[src/rtl/lsu_mem_ctrl_if.sv]
// Handshake and memory-port bundle between the MEM-stage pipeline, the LSU and the data memory.
// master = pipeline plus memory side, slave = lsu_mem_ctrl.
interface lsu_mem_ctrl_if #(
  parameter int ADDR_W = 5
);
  logic              req_valid;
  logic              req_ready;
  logic              req_we;
  logic [2:0]        req_funct3;
  logic [31:0]       req_addr;
  logic [31:0]       req_wdata;
  logic              resp_valid;
  logic [31:0]       resp_rdata;
  logic              resp_err;
  logic              mem_r_enable;
  logic              mem_w_enable;
  logic [ADDR_W-1:0] mem_address;
  logic [31:0]       mem_wr_data;
  logic [31:0]       mem_re_data;

  modport master (
    output req_valid, req_we, req_funct3, req_addr, req_wdata, mem_re_data,
    input  req_ready, resp_valid, resp_rdata, resp_err,
    input  mem_r_enable, mem_w_enable, mem_address, mem_wr_data
  );

  modport slave (
    input  req_valid, req_we, req_funct3, req_addr, req_wdata, mem_re_data,
    output req_ready, resp_valid, resp_rdata, resp_err,
    output mem_r_enable, mem_w_enable, mem_address, mem_wr_data
  );
endinterface

[src/rtl/lsu_mem_ctrl.sv]
// RV32I MEM-stage load/store controller for a word-wide synchronous-read memory; sub-word stores use read-modify-write.
// Optional macro LSU_RANGE_CHK_EN: addresses beyond the memory flag resp_err instead of aliasing.
module lsu_mem_ctrl #(
  parameter int ADDR_W = 5
) (
  input  logic          clk,
  input  logic          rst_n,
  lsu_mem_ctrl_if.slave bus
);

  typedef enum logic [1:0] {
    IDLE    = 2'd0,
    LD_WAIT = 2'd1,
    RMW_WR  = 2'd2
  } state_t;

  state_t            state_r;
  logic [2:0]        funct3_r;
  logic [1:0]        offset_r;
  logic [ADDR_W-1:0] addr_r;
  logic [15:0]       wdata_r;
  logic              resp_valid_r;
  logic              resp_err_r;
  logic [31:0]       resp_rdata_r;

  logic              accept_s;
  logic              err_s;
  logic              sub_store_s;
  logic              mem_r_enable_s;
  logic              mem_w_enable_s;
  logic [ADDR_W-1:0] mem_address_s;
  logic [31:0]       mem_wr_data_s;

  function automatic logic req_illegal(input logic we, input logic [2:0] f3, input logic [31:0] addr);
    logic bad;
    case (f3)
      3'b000:         bad = 1'b0;
      3'b001:         bad = addr[0];
      3'b010:         bad = addr[1] | addr[0];
      3'b100, 3'b101: bad = we | (f3[0] & addr[0]);
      default:        bad = 1'b1;
    endcase
`ifdef LSU_RANGE_CHK_EN
    bad = bad | (addr[31:ADDR_W+2] != {(30-ADDR_W){1'b0}});
`endif
    return bad;
  endfunction

  function automatic logic [31:0] load_format(input logic [31:0] word, input logic [2:0] f3, input logic [1:0] off);
    logic [7:0]  b;
    logic [15:0] h;
    logic [31:0] r;
    case (off)
      2'd0:    b = word[7:0];
      2'd1:    b = word[15:8];
      2'd2:    b = word[23:16];
      2'd3:    b = word[31:24];
      default: b = word[7:0];
    endcase
    h = off[1] ? word[31:16] : word[15:0];
    case (f3)
      3'b000:  r = {{24{b[7]}}, b};
      3'b001:  r = {{16{h[15]}}, h};
      3'b100:  r = {24'd0, b};
      3'b101:  r = {16'd0, h};
      default: r = word;
    endcase
    return r;
  endfunction

  function automatic logic [31:0] rmw_merge(input logic [31:0] old, input logic [15:0] wd,
                                            input logic half, input logic [1:0] off);
    logic [31:0] r;
    r = old;
    if (half) begin
      if (off[1]) r[31:16] = wd;
      else        r[15:0]  = wd;
    end else begin
      case (off)
        2'd0:    r[7:0]   = wd[7:0];
        2'd1:    r[15:8]  = wd[7:0];
        2'd2:    r[23:16] = wd[7:0];
        2'd3:    r[31:24] = wd[7:0];
        default: r[7:0]   = wd[7:0];
      endcase
    end
    return r;
  endfunction

  // Request decode and memory-port drive; rst_n gating keeps the memory quiet during reset.
  always_comb begin
    accept_s       = bus.req_valid & (state_r == IDLE) & rst_n;
    err_s          = req_illegal(bus.req_we, bus.req_funct3, bus.req_addr);
    sub_store_s    = bus.req_we & (bus.req_funct3 != 3'b010);
    mem_r_enable_s = 1'b0;
    mem_w_enable_s = 1'b0;
    mem_address_s  = {ADDR_W{1'b0}};
    mem_wr_data_s  = 32'd0;
    if (state_r == RMW_WR) begin
      mem_w_enable_s = 1'b1;
      mem_address_s  = addr_r;
      mem_wr_data_s  = rmw_merge(bus.mem_re_data, wdata_r, funct3_r[0], offset_r);
    end else if (accept_s && !err_s) begin
      mem_address_s = bus.req_addr[ADDR_W+1:2];
      if (bus.req_we && !sub_store_s) begin
        mem_w_enable_s = 1'b1;
        mem_wr_data_s  = bus.req_wdata;
      end else begin
        mem_r_enable_s = 1'b1;
      end
    end else begin
      mem_r_enable_s = 1'b0;
    end
  end

  // Control FSM with registered response outputs.
  always_ff @(posedge clk or negedge rst_n) begin
    if (!rst_n) begin
      state_r      <= IDLE;
      funct3_r     <= 3'd0;
      offset_r     <= 2'd0;
      addr_r       <= {ADDR_W{1'b0}};
      wdata_r      <= 16'd0;
      resp_valid_r <= 1'b0;
      resp_err_r   <= 1'b0;
      resp_rdata_r <= 32'd0;
    end else begin
      resp_valid_r <= 1'b0;
      resp_err_r   <= 1'b0;
      case (state_r)
        IDLE: begin
          if (accept_s) begin
            if (err_s) begin
              resp_valid_r <= 1'b1;
              resp_err_r   <= 1'b1;
            end else if (!bus.req_we) begin
              funct3_r <= bus.req_funct3;
              offset_r <= bus.req_addr[1:0];
              state_r  <= LD_WAIT;
            end else if (sub_store_s) begin
              funct3_r <= bus.req_funct3;
              offset_r <= bus.req_addr[1:0];
              addr_r   <= bus.req_addr[ADDR_W+1:2];
              wdata_r  <= bus.req_wdata[15:0];
              state_r  <= RMW_WR;
            end else begin
              resp_valid_r <= 1'b1;
            end
          end
        end
        LD_WAIT: begin
          resp_valid_r <= 1'b1;
          resp_rdata_r <= load_format(bus.mem_re_data, funct3_r, offset_r);
          state_r      <= IDLE;
        end
        RMW_WR: begin
          resp_valid_r <= 1'b1;
          state_r      <= IDLE;
        end
        default: state_r <= IDLE;
      endcase
    end
  end

  assign bus.req_ready    = (state_r == IDLE);
  assign bus.resp_valid   = resp_valid_r;
  assign bus.resp_err     = resp_err_r;
  assign bus.resp_rdata   = resp_rdata_r;
  assign bus.mem_r_enable = mem_r_enable_s;
  assign bus.mem_w_enable = mem_w_enable_s;
  assign bus.mem_address  = mem_address_s;
  assign bus.mem_wr_data  = mem_wr_data_s;

endmodule
[src/flat_wrapper.sv]
// flat-port wrapper written by rule: the top's interface ports become plain ports
module lsu_mem_ctrl_flat 
#(
  parameter int ADDR_W = 5
)
  (clk, rst_n, bus_req_valid, bus_req_we, bus_req_funct3, bus_req_addr, bus_req_wdata, bus_mem_re_data, bus_req_ready, bus_resp_valid, bus_resp_rdata, bus_resp_err, bus_mem_r_enable, bus_mem_w_enable, bus_mem_address, bus_mem_wr_data);
  lsu_mem_ctrl_if #(.ADDR_W(ADDR_W)) bus_i ();
  input  logic clk;
  input  logic rst_n;
  input wire logic [$bits(bus_i.req_valid)-1:0] bus_req_valid;
  input wire logic [$bits(bus_i.req_we)-1:0] bus_req_we;
  input wire logic [$bits(bus_i.req_funct3)-1:0] bus_req_funct3;
  input wire logic [$bits(bus_i.req_addr)-1:0] bus_req_addr;
  input wire logic [$bits(bus_i.req_wdata)-1:0] bus_req_wdata;
  input wire logic [$bits(bus_i.mem_re_data)-1:0] bus_mem_re_data;
  output wire logic [$bits(bus_i.req_ready)-1:0] bus_req_ready;
  output wire logic [$bits(bus_i.resp_valid)-1:0] bus_resp_valid;
  output wire logic [$bits(bus_i.resp_rdata)-1:0] bus_resp_rdata;
  output wire logic [$bits(bus_i.resp_err)-1:0] bus_resp_err;
  output wire logic [$bits(bus_i.mem_r_enable)-1:0] bus_mem_r_enable;
  output wire logic [$bits(bus_i.mem_w_enable)-1:0] bus_mem_w_enable;
  output wire logic [$bits(bus_i.mem_address)-1:0] bus_mem_address;
  output wire logic [$bits(bus_i.mem_wr_data)-1:0] bus_mem_wr_data;
  assign bus_i.req_valid = bus_req_valid;
  assign bus_i.req_we = bus_req_we;
  assign bus_i.req_funct3 = bus_req_funct3;
  assign bus_i.req_addr = bus_req_addr;
  assign bus_i.req_wdata = bus_req_wdata;
  assign bus_i.mem_re_data = bus_mem_re_data;
  assign bus_req_ready = bus_i.req_ready;
  assign bus_resp_valid = bus_i.resp_valid;
  assign bus_resp_rdata = bus_i.resp_rdata;
  assign bus_resp_err = bus_i.resp_err;
  assign bus_mem_r_enable = bus_i.mem_r_enable;
  assign bus_mem_w_enable = bus_i.mem_w_enable;
  assign bus_mem_address = bus_i.mem_address;
  assign bus_mem_wr_data = bus_i.mem_wr_data;
  lsu_mem_ctrl #(.ADDR_W(ADDR_W)) u_core (.clk(clk), .rst_n(rst_n), .bus(bus_i));
endmodule
[config.mk]
export PLATFORM = asap7
export DESIGN_NAME = lsu_mem_ctrl_flat
export DESIGN_NICKNAME = d
export VERILOG_FILES = /design/src/rtl/lsu_mem_ctrl_if.sv /design/src/rtl/lsu_mem_ctrl.sv /design/src/flat_wrapper.sv
export SDC_FILE = /design/constraint.sdc
export NUM_CORES = 1
export LEC_CHECK = 0
export BUFFER_PORTS_ARGS = -buffer_cell BUFx2_ASAP7_75t_R
export CAP_MARGIN = 20
export CORE_MARGIN = 1.5
export CORE_UTILIZATION = 52
export CORNER = TC
export DETAILED_ROUTE_END_ITERATION = 8
export PLACE_DENSITY = 0.95
export SYNTH_ARGS = -nofsm -noshare
export SYNTH_HDL_FRONTEND = slang
export SYNTH_SLANG_ARGS = --single-unit
[constraint.sdc]
# times in ps, capacitances in fF
create_clock -name clk -period 360 [get_ports clk]
set_input_delay 18 -clock clk [delete_from_list [all_inputs] [get_ports clk]]
set_output_delay 18 -clock clk [all_outputs]
set_load 1 [all_outputs]
==> summary.txt, run 1 <==
Layout
  • Fraction of final layout cells with drive strength greater than 1: a little over two fifths
  • Combined flip-flop and latch cell area: 23.5 um^2
  • Layout-stage area growth over the synthesis result: 32.6%
  • Area of the multi-input gates: roughly 35 um^2
  • Antenna cell count: 0
  • Nets@finish: 875
  • Number of inserted filler cells in the final layout: 553
  • Cell area after layout: 85.7 um^2

Clocking
  • Clk Latency, worst-skew pair: 62 ps
  • TritonCTS clock tree: done
  • Number of sinks on the clock net: 62
  • CTS Buffer Depth: 2
  • Clock H-tree levels: 3
  • Root cell of the clock tree: BUFx4_ASAP7_75t_R
  • Clock slew at the register clock pins of the worst setup and hold paths: ~22 ps
  • Number of buffers created by CTS: 9

Yosys
  • Share of flip-flops with an asynchronous set or reset after synthesis: 100%
  • Post-synth top cells: INVx1_ASAP7_75t_R, DFFASRHQNx1_ASAP7_75t_R, AO21x1_ASAP7_75t_R
  • Cell taking the most area after synthesis: DFFASRHQNx1_ASAP7_75t_R
  • Flip-flop and latch count after synthesis: 62
  • Instance count of the mapped netlist: 500
  • Most common cell in the netlist: INVx1_ASAP7_75t_R
  • Synth area leaders: DFFASRHQNx1_ASAP7_75t_R, AO21x1_ASAP7_75t_R, AO22x1_ASAP7_75t_R
  • Mapped Area: 64.6 um^2
  • Average instance area after synthesis: 0.129 um^2
  • Area share of the largest cell type after synthesis: 36.4%
  • Top FF cell, synth: DFFASRHQNx1_ASAP7_75t_R
  • Register area share after synthesis: 36.4%
  • Number of distinct standard cells referenced by the synthesized netlist: 31
  • Count of yosys warnings during synthesis: 1

GRT
  • Overall routing resource usage: 11.6%
  • Residual overflow from global routing: 0
  • Largest net degree at the start of global routing: 63
  • Vias in the first global route: 5,665
  • Wire length of the first global-routing pass: 2940 um

Die
  • Die ar.: 200 um^2
  • Std-Cell Rows: 40
  • Number of top-level pins: 177
  • Vertical extent of the die: 14.1 um
  • Effective utilization at floorplan: 53.8%
  • X dimension of the die: 14.1 um
  • Area of the placeable core: 120 um^2

Timing
  • Timing-limited maximum frequency: 2860 MHz
  • Post-route setup TNS: 0 ps
  • Final Setup Violations: 0
  • Unrepaired setup endpoints after global routing: no
  • Share of the clock period used by the worst path: 97.1%
  • Worst Tran Pin Value: 187 ps
  • Worst max-slew margin expressed relative to the limit: 41.6%
  • Max Clock Skew: roughly 3.5 ps
  • Pins Over Slew Limit: 0
  • Final count of hold timing violations: 0
  • Fin crit period: 349 ps

Worst setup path
  • Critical Path Start Type: flop
  • Data arrival time at the worst-slack endpoint: about 330 ps
  • Critical path start-end classification: reg -> out
  • CP max FO: 23
  • Gate family responsible for the most delay along the worst path: compound AO/OA/AOI/OAI gates
  • CP required: roughly 340 ps
  • CP max-delay cell: DFFASRHQNx1_ASAP7_75t_R
  • Slowest cell delay on critical path: 73 ps
  • Combined buffer and inverter count along the critical path: 2
  • Cell-by-cell trace of the critical path: BUFx4f -> AO21x2 -> NOR2x1 -> AO21x1 -> AO32x1 -> BUFx2
  • Sort of element at the end of the critical path: output port

Run
  • Max-capacitance violation count: 0

Pwr
  • Clock Power Share: about 17%
  • Internal power contribution: roughly 540 uW
  • Power density of the placed cells: 9960 nW/um^2
  • Fraction of power spent switching nets: 37.2%
  • Switching Power: 318 uW
  • Power Total: 854 uW
  • Combinational group share of total power: 45.6%
  • IR drop worst, VDD: ~0.0054 V
  • Fraction of power consumed by sequential logic: approximately 37%
  • Leakage power summed over all cells: approximately 0.065 uW

Route
  • Total number of vias: 6,375
  • Antenna-violating nets left: 0
  • Remaining routing DRC violations: 0
  • Detailed-routing iteration count for the pre-antenna-repair pass: 4
  • Total length of routed wires: 1990 um
  • Wire length per cell after detailed routing: 2.32 um
  • Starting DRT DRC Count: 220
  • Number of vias per cell after detailed routing: 7.46

Place
  • Area post-placement: 78.5 um^2
  • Post-DP HPWL: 1470 um
  • Buffers added on ports: 151
  • RePlAce Congestion: 0.641

Status
  • Run status: finished, final reports clean

Min path
  • Hold Path Class: in -> reg
metal layers:
layer	global-route usage, %	wire (um)	vias up
M5	3.67	100	0
M7	0	0	-
M3	23.2	922	767
M4	5.55	395	122
M6	0	0	0
M2	24.7	567	3232
M1	-	-	2254
flip-flops by register name, summed over array words and instances, names as in the netlist:
signal / cells
u_core.addr_r: 5
u_core.bus.resp_err: 1
u_core.bus.resp_rdata: 32
u_core.bus.resp_valid: 1
u_core.funct3_r: 3
u_core.offset_r: 2
u_core.state_r: 2
u_core.wdata_r: 16
kinds of logic after synthesis:
family                 count (synthesis)  synth area share (%)
other                                  1                0.0677
DFF                                   62                  36.4
buffers and inverters                108                  10.1
AOI/OAI and AO/OA                    190                  34.4
and+or+nand+nor                      139                  19.0
layout make-up:
| cell class | count | area share [%] |
|---|---|---|
| Clock buffer | 12 | 1.63 |
| Clock inverter | 2 | 0.221 |
| Inverter | 67 | 3.52 |
| Multi-Input combinational cell | 329 | 40.4 |
| Sequential cell | 62 | 27.4 |
| Tap cell | 80 | 2.72 |
| Tie cell | 62 | 3.16 |
| Timing Repair Buffer | 241 | 20.9 |
placed cells by master, fill, tap and decap left out, types with 2 or more instances in the layout:
master,count
BUFx4f_ASAP7_75t_R,2
OA21x2_ASAP7_75t_R,12
OR4x1_ASAP7_75t_R,2
AO32x1_ASAP7_75t_R,21
AND3x1_ASAP7_75t_R,19
OR2x2_ASAP7_75t_R,2
BUFx2_ASAP7_75t_R,224
TIEHIx1_ASAP7_75t_R,62
AOI22x1_ASAP7_75t_R,21
AO22x1_ASAP7_75t_R,24
BUFx4_ASAP7_75t_R,9
AO21x2_ASAP7_75t_R,13
OA211x2_ASAP7_75t_R,13
NAND2x1_ASAP7_75t_R,24
DFFASRHQNx1_ASAP7_75t_R,62
AO21x1_ASAP7_75t_R,40
AO221x1_ASAP7_75t_R,17
AND2x2_ASAP7_75t_R,35
INVx1_ASAP7_75t_R,65
BUFx10_ASAP7_75t_R,2
OAI21x1_ASAP7_75t_R,2
OR3x1_ASAP7_75t_R,24
AOI21x1_ASAP7_75t_R,22
NOR2x1_ASAP7_75t_R,30
BUFx3_ASAP7_75t_R,15
OA22x2_ASAP7_75t_R,4
worst paths after layout:
kind                                                  end  cells after the start  slack [ps]                     start
min in group asynchronous        u_core.bus.resp_rdata[7]                      2           7                     rst_n
worst min register to register   u_core.bus.resp_rdata[7]                      1          57  u_core.bus.resp_rdata[7]
worst max-delay path                  bus_mem_wr_data[20]                      6          11        u_core.offset_r[1]
worst min-delay path            u_core.bus.resp_rdata[12]                      4           2       bus_mem_re_data[12]
worst max register to register   u_core.bus.resp_rdata[4]                      6          41        u_core.funct3_r[0]
max in group asynchronous               u_core.wdata_r[6]                      2         308                     rst_n
power by group through the flow:
stage / Combinational (uW) / Clock (uW) / Sequential (uW)
5_1_grt: 405 / 154 / 320
4_1_cts: 383 / 147 / 316
3_5_place_dp: 366 / 0 / 321
2_1_floorplan: 280 / 0 / 308
6_report: 389 / 148 / 317
3_3_place_gp: 359 / 0 / 319
worst min-delay path, stage by stage:
cell	delay (ps)
BUFx2_ASAP7_75t_R	15
BUFx2_ASAP7_75t_R	23
AOI22x1_ASAP7_75t_R	13
AOI22x1_ASAP7_75t_R	11
stage by stage:
step                      utilization (%)  hold WS (ps)  setup WS, ps  cells
after floorplan                         -         -3.16          77.0    561
after global placement               65.3          46.3          51.9    766
after detailed placement             65.3          46.6          48.3    766
after CTS                            70.8         0.524          8.62    848
after global routing                 71.3        0.0410          1.05    855
final                                71.3          2.22          10.5    855
timing repair:
action,CTS,global route
hold buffers,66,6
endpoints found under the hold margin,38,6
gates resized for setup,1,3
setup buffers,2,1
endpoints found under the setup margin,16,30
(Power assumes the default switching activity.)
==> run 2: changes to the inputs <==
Settings changed: REMOVE_ABC_BUFFERS set to 1.
==> summary.txt, run 2 (synthesis gave the netlist of run 1 again) <==
Timing
  • Unrepaired setup endpoints after global routing: no
  • Final Setup Violations: 0
  • Pins Over Slew Limit: 0
  • Max Clock Skew: roughly 4 ps
  • Final count of hold timing violations: 0
  • Timing-limited maximum frequency: about 2900 MHz
  • Worst Hold Slack: 0.843 ps
  • Fin crit period: between 300 and 400 ps
  • Fin worst setup slack: 10.1 ps
  • Worst max-slew margin expressed relative to the limit: 28.8%
  • Share of the clock period used by the worst path: 97.2%
  • Worst Tran Pin Value: 228 ps

Die
  • X dimension of the die: 14.1 um
  • Area of the placeable core: 120 um^2
  • Number of top-level pins: 177
  • Vertical extent of the die: 14.1 um
  • Effective utilization at floorplan: 53.8%
  • Die ar.: between 200 and 250 um^2
  • Std-Cell Rows: 40

Worst setup path
  • Cell-by-cell trace of the critical path: BUFx6f -> AO21x1 -> BUFx3 -> NOR2x1 -> AO21x1 -> AO32x1 -> BUFx2
  • Critical Path Start Type: flop
  • Sort of element at the end of the critical path: output port
  • CP max-delay cell: DFFASRHQNx1_ASAP7_75t_R
  • CP max FO: 34
  • Slowest cell delay on critical path: around 71 ps
  • CP required: 342 ps
  • Cell seen most often among critical-path stages: AO21x1_ASAP7_75t_R
  • Data arrival time at the worst-slack endpoint: 332 ps
  • Critical path start-end classification: reg -> out

Clocking
  • TritonCTS clock tree: done
  • Clk Latency, worst-skew pair: approximately 62 ps
  • Clock slew at the register clock pins of the worst setup and hold paths: 21 ps
  • Root cell of the clock tree: BUFx4_ASAP7_75t_R
  • CTS Buffer Depth: 2
  • Number of buffers created by CTS: 9
  • Number of sinks on the clock net: 62
  • Clock H-tree levels: 3

GRT
  • Overall routing resource usage: 11.5%
  • Wire length of the first global-routing pass: 2940 um
  • Residual overflow from global routing: 0
  • Largest net degree at the start of global routing: 63
  • Vias in the first global route: around 6,000

Layout
  • Number of inserted filler cells in the final layout: 539
  • Top library cells by usage in the layout, fill and taps aside: BUFx2_ASAP7_75t_R, INVx1_ASAP7_75t_R, DFFASRHQNx1_ASAP7_75t_R, TIEHIx1_ASAP7_75t_R, AO21x1_ASAP7_75t_R
  • Fraction of final layout cells with drive strength greater than 1: ~44%
  • Area of the multi-input gates: roughly 35 um^2
  • Combined flip-flop and latch cell area: 23.5 um^2
  • Most frequent standard cell in the layout excluding fill and tap cells: BUFx2_ASAP7_75t_R
  • Layout-stage area growth over the synthesis result: 32.7%
  • Antenna cell count: 0
  • Nets@finish: 873
  • Max FFs per register: 32

Route
  • Total length of routed wires: 1920 um
  • Total number of vias: 6,266
  • Detailed-routing iteration count for the pre-antenna-repair pass: 4
  • Number of vias per cell after detailed routing: 7.33
  • Antenna-violating nets left: 0
  • Remaining routing DRC violations: 0
  • Starting DRT DRC Count: 178
  • Wire length per cell after detailed routing: between 2 and 2.5 um

Place
  • Post-Place Setup Slack: approximately 54 ps
  • Post-DP HPWL: between 1000 and 1500 um
  • Buffers added on ports: 151
  • RePlAce Congestion: 0.582

Pwr
  • Leakage power summed over all cells: about 0.065 uW
  • IR drop worst, VDD: 0.00537 V
  • Power density of the placed cells: 10,100 nW/um^2

Min path
  • Hold Path Class: in -> reg

Status
  • Run status: finished, final reports clean

Run
  • Max-capacitance violation count: 0
==> run 2: cell count changes in the layout (fill, tap and decap cells not counted) <==
cell	before	now
BUFx4f_ASAP7_75t_R	2	0
INVx4_ASAP7_75t_R	1	0
INVx3_ASAP7_75t_R	0	2
INVx5_ASAP7_75t_R	1	0
INVx2_ASAP7_75t_R	1	3
BUFx8_ASAP7_75t_R	0	1
INVx1_ASAP7_75t_R	65	63
BUFx3_ASAP7_75t_R	15	19
BUFx2_ASAP7_75t_R	224	221
==> run 2: routing by layer <==
layer | wire length [um] | vias up | track usage (%)
M1 | - | 2252 | -
M2 | 554 | 3243 | 23.9
M3 | 933 | 653 | 23.5
M4 | 297 | 118 | 3.63
M5 | 135 | 0 | 5.52
M6 | 0 | 0 | 0
M7 | 0 | - | 0
==> run 2: worst paths after layout <==
check / startpoint / end / slack [ps] / cells past startpoint
min in group asynchronous: rst_n / u_core.addr_r[0] / 5 / 3
min reg2reg: u_core.bus.resp_rdata[10] / u_core.bus.resp_rdata[10] / 58 / 1
min: bus_mem_re_data[11] / u_core.bus.resp_rdata[11] / 0.8 / 4
max reg2reg: u_core.funct3_r[0] / u_core.bus.resp_rdata[6] / 52 / 6
max in group asynchronous: rst_n / u_core.bus.resp_rdata[7] / 281 / 3
max: u_core.offset_r[1] / bus_mem_wr_data[22] / 10 / 7
==> run 2: power by group <==
group	leakage [uW]	internal (uW)	switching [uW]
Clock	0.00222	84.7	73.7
Combinational	0.0517	195	193
Sequential	0.0111	268	47.7
==> run 2: cell type report <==
class,count,area share (%)
clock inverter,2,0.170
sequential,62,27.4
multi-input combinational,329,40.4
clock buffer,14,1.92
timing repair buffer,239,20.7
tap,80,2.72
tie,62,3.16
inverter,67,3.55
==> run 2: per-stage QoR <==
| stage | TNS [ps] | cells | utilization, % | total power [uW] | cell area, um^2 |
|---|---|---|---|---|---|
| 2_1_floorplan | -1685 | 520 | - | 570 | 63.8 |
| 5_1_grt | 0 | 855 | 71.4 | 890 | 85.8 |
| 3_5_place_dp | 0 | 770 | 65.6 | 687 | 78.8 |
| 3_3_place_gp | 0 | 770 | 65.6 | 677 | 78.8 |
| 6_report | 0 | 855 | 71.4 | 862 | 85.8 |
| 4_1_cts | -15.1 | 849 | 70.9 | 854 | 85.2 |
==> run 2: timing repair <==
| item | CTS | global route |
|---|---|---|
| setup buffers | 0 | 1 |
| gates resized for setup | 1 | 7 |
| hold buffers | 63 | 5 |
| pin swaps | 1 | 0 |
| endpoints found under the hold margin | 37 | 6 |
| endpoints found under the setup margin | 2 | 34 |
==> run 2: worst max-delay path: cells and delay by family, from the launching register on <==
| family | cells | cell delay [ps] |
|---|---|---|
| AOI/OAI and AO/OA | 3 | 81 |
| buffers and inverters | 3 | 95 |
| DFF | 1 | 70 |
| and+or+nand+nor | 1 | 18 |
==> run 3: changes to the inputs <==
Settings changed: CAP_MARGIN 20 to not set, CORE_ASPECT_RATIO set to 0.8.
==> summary.txt, run 3 (synthesis gave the netlist of run 1 again) <==
Pwr
  • Switching Power: 316 uW
  • Fraction of power spent switching nets: 35.8%
  • Clock Power Share: 19.8%
  • Power density of the placed cells: roughly 10,000 nW/um^2
  • Leakage power summed over all cells: ~0.066 uW
  • IR drop worst, VDD: 0.00308 V
  • Fraction of power consumed by sequential logic: 35.3%
  • Combinational group share of total power: 44.9%
  • Internal power contribution: 567 uW

Clocking
  • Root cell of the clock tree: BUFx4_ASAP7_75t_R
  • Number of buffers created by CTS: 9
  • Number of sinks on the clock net: 62
  • Clock slew at the register clock pins of the worst setup and hold paths: 22 ps
  • CTS Buffer Depth: 2
  • TritonCTS clock tree: done
  • Clock H-tree levels: 3
  • Clk Latency, worst-skew pair: roughly 62 ps

Worst setup path
  • CP max FO: 34
  • Sort of element at the end of the critical path: output port
  • Combined buffer and inverter count along the critical path: 3
  • Data arrival time at the worst-slack endpoint: 344 ps
  • Critical Path Start Type: flop
  • CP required: 342 ps
  • Gate family responsible for the most delay along the worst path: buffers and inverters
  • Cell-by-cell trace of the critical path: BUFx5 -> AO21x1 -> BUFx3 -> NOR2x1 -> AO21x1 -> AO32x1 -> BUFx2
  • Critical path start-end classification: reg -> out
  • CP max-delay cell: DFFASRHQNx1_ASAP7_75t_R
  • Cell seen most often among critical-path stages: AO21x1_ASAP7_75t_R
  • Slowest cell delay on critical path: 65 ps

Layout
  • Most frequent standard cell in the layout excluding fill and tap cells: BUFx2_ASAP7_75t_R
  • Layout-stage area growth over the synthesis result: 33.8%
  • Number of standard cells in the layout, taps in and fillers out: 855
  • Nets@finish: 881
  • Max FFs per register: 32
  • Top library cells by usage in the layout, fill and taps aside: BUFx2_ASAP7_75t_R, INVx1_ASAP7_75t_R, DFFASRHQNx1_ASAP7_75t_R, TIEHIx1_ASAP7_75t_R, AO21x1_ASAP7_75t_R
  • Number of inserted filler cells in the final layout: 560
  • Fraction of final layout cells with drive strength greater than 1: 44.1%
  • Cell area after layout: just under 90 um^2
  • Antenna cell count: 0

Timing
  • Final count of hold timing violations: 0
  • Final Setup Violations: 1
  • Share of the clock period used by the worst path: 101%
  • Fin crit period: 362 ps
  • Worst max-slew margin expressed relative to the limit: 40.4%
  • Max Clock Skew: approximately 3.5 ps
  • Fin worst setup slack: -2.29 ps
  • Pins Over Slew Limit: 0
  • Worst Tran Pin Value: about 190 ps
  • Unrepaired setup endpoints after global routing: yes
  • Timing-limited maximum frequency: 2760 MHz

Die
  • Vertical extent of the die: 13.0 um
  • Std-Cell Rows: 36
  • X dimension of the die: 15.5 um
  • Effective utilization at floorplan: 53.5%
  • Area of the placeable core: 121 um^2
  • Die ar.: 201 um^2
  • Number of top-level pins: 177

Run
  • Max-capacitance violation count: 0

Route
  • Starting DRT DRC Count: 287
  • Total number of vias: 6,220
  • Remaining routing DRC violations: 0
  • Detailed-routing iteration count for the pre-antenna-repair pass: 4
  • Antenna-violating nets left: 0
  • Total length of routed wires: approximately 1900 um
  • Number of vias per cell after detailed routing: 7.27
  • Wire length per cell after detailed routing: 2.22 um

Place
  • Buffers added on ports: between 150 and 200
  • Dpl cells: 758
  • RePlAce Congestion: 0.593
  • Area post-placement: about 78 um^2
  • Post-DP HPWL: 1390 um

GRT
  • Overall routing resource usage: 11.2%
  • Largest net degree at the start of global routing: 63
  • Residual overflow from global routing: 0
  • Wire length of the first global-routing pass: 2900 um
  • Vias in the first global route: 5,763

Min path
  • Hold Path Class: in -> reg

Status
  • Failing checks: negative setup slack
  • Run status: complete, but fails checks
[run 3: cell types whose count changed in the layout (fill, tap and decap cells not counted), sizes merged]
| cell | delta |
|---|---|
| BUF | +9 |
| INV | -1 |
[run 3: layout make-up]
| type | count | area [um^2] | share of cell area [%] |
|---|---|---|---|
| repair buffers | 247 | 18.5 | 21.4 |
| clock inverters | 1 | 0.0875 | 0.101 |
| multi-input cells | 329 | 34.6 | 40.0 |
| tie cells | 62 | 2.71 | 3.14 |
| flip-flops and latches | 62 | 23.5 | 27.2 |
| inverters | 67 | 3.03 | 3.51 |
| clock buffers | 15 | 1.92 | 2.23 |
| well taps | 72 | 2.10 | 2.43 |
[run 3: metrics by stage]
step / utilization [%] / hold slack (ps) / TNS (ps) / setup slack, ps / total power (uW)
2_1_floorplan: - / -3.16 / -1685 / -59.2 / 570
3_3_place_gp: 64.9 / 46.3 / 0 / 51.9 / 675
3_5_place_dp: 64.9 / 46.5 / 0 / 44.6 / 684
4_1_cts: 70.9 / 0.318 / 0 / 0.193 / 873
5_1_grt: 71.6 / 0.474 / -33.8 / -7.78 / 911
6_report: 71.6 / 1.51 / -2.29 / -2.29 / 884
[run 3: power groups by stage]
stage | combinational [uW] | clock (uW) | sequential (uW)
floorplan | 243 | 0 | 327
global placement | 357 | 0 | 319
detailed placement | 364 | 0 | 320
CTS | 384 | 175 | 314
global route | 415 | 181 | 315
finish | 397 | 175 | 312
[run 3: final timing paths]
path,slack [ps],start,cells after the start,to
worst min-delay path,2,bus_mem_re_data[28],3,u_core.bus.resp_rdata[28]
worst max-delay path,-2,u_core.offset_r[1],7,bus_mem_wr_data[19]
max in group asynchronous,308,rst_n,2,u_core.wdata_r[12]
min in group asynchronous,5,rst_n,2,u_core.bus.resp_rdata[31]
worst max register to register,35,u_core.offset_r[1],7,u_core.bus.resp_rdata[4]
worst min register to register,57,u_core.bus.resp_rdata[10],1,u_core.bus.resp_rdata[10]
[run 3: timing repair]
item | CTS | global route
endpoints found under the setup margin | 32 | 32
setup buffers | 1 | 6
resized for setup | 3 | 4
hold buffers | 70 | 4
endpoints found under the hold margin | 40 | 4
[run 3: worst min-delay path, cell delays in order]
cell                delay [ps]
BUFx2_ASAP7_75t_R           18
AND3x1_ASAP7_75t_R          16
OR3x1_ASAP7_75t_R           28
[run 3: per-layer routing]
layer | GRT usage (%) | wire length [um] | up-vias | part of all wire, %
M7 | 0 | 0 | - | 0
M6 | 0 | 0 | 0 | 0
M5 | 4.41 | 115 | 2 | 6.1
M4 | 4.18 | 357 | 116 | 19
M3 | 21.7 | 866 | 702 | 46
M2 | 24.6 | 559 | 3132 | 29
M1 | - | - | 2268 | -
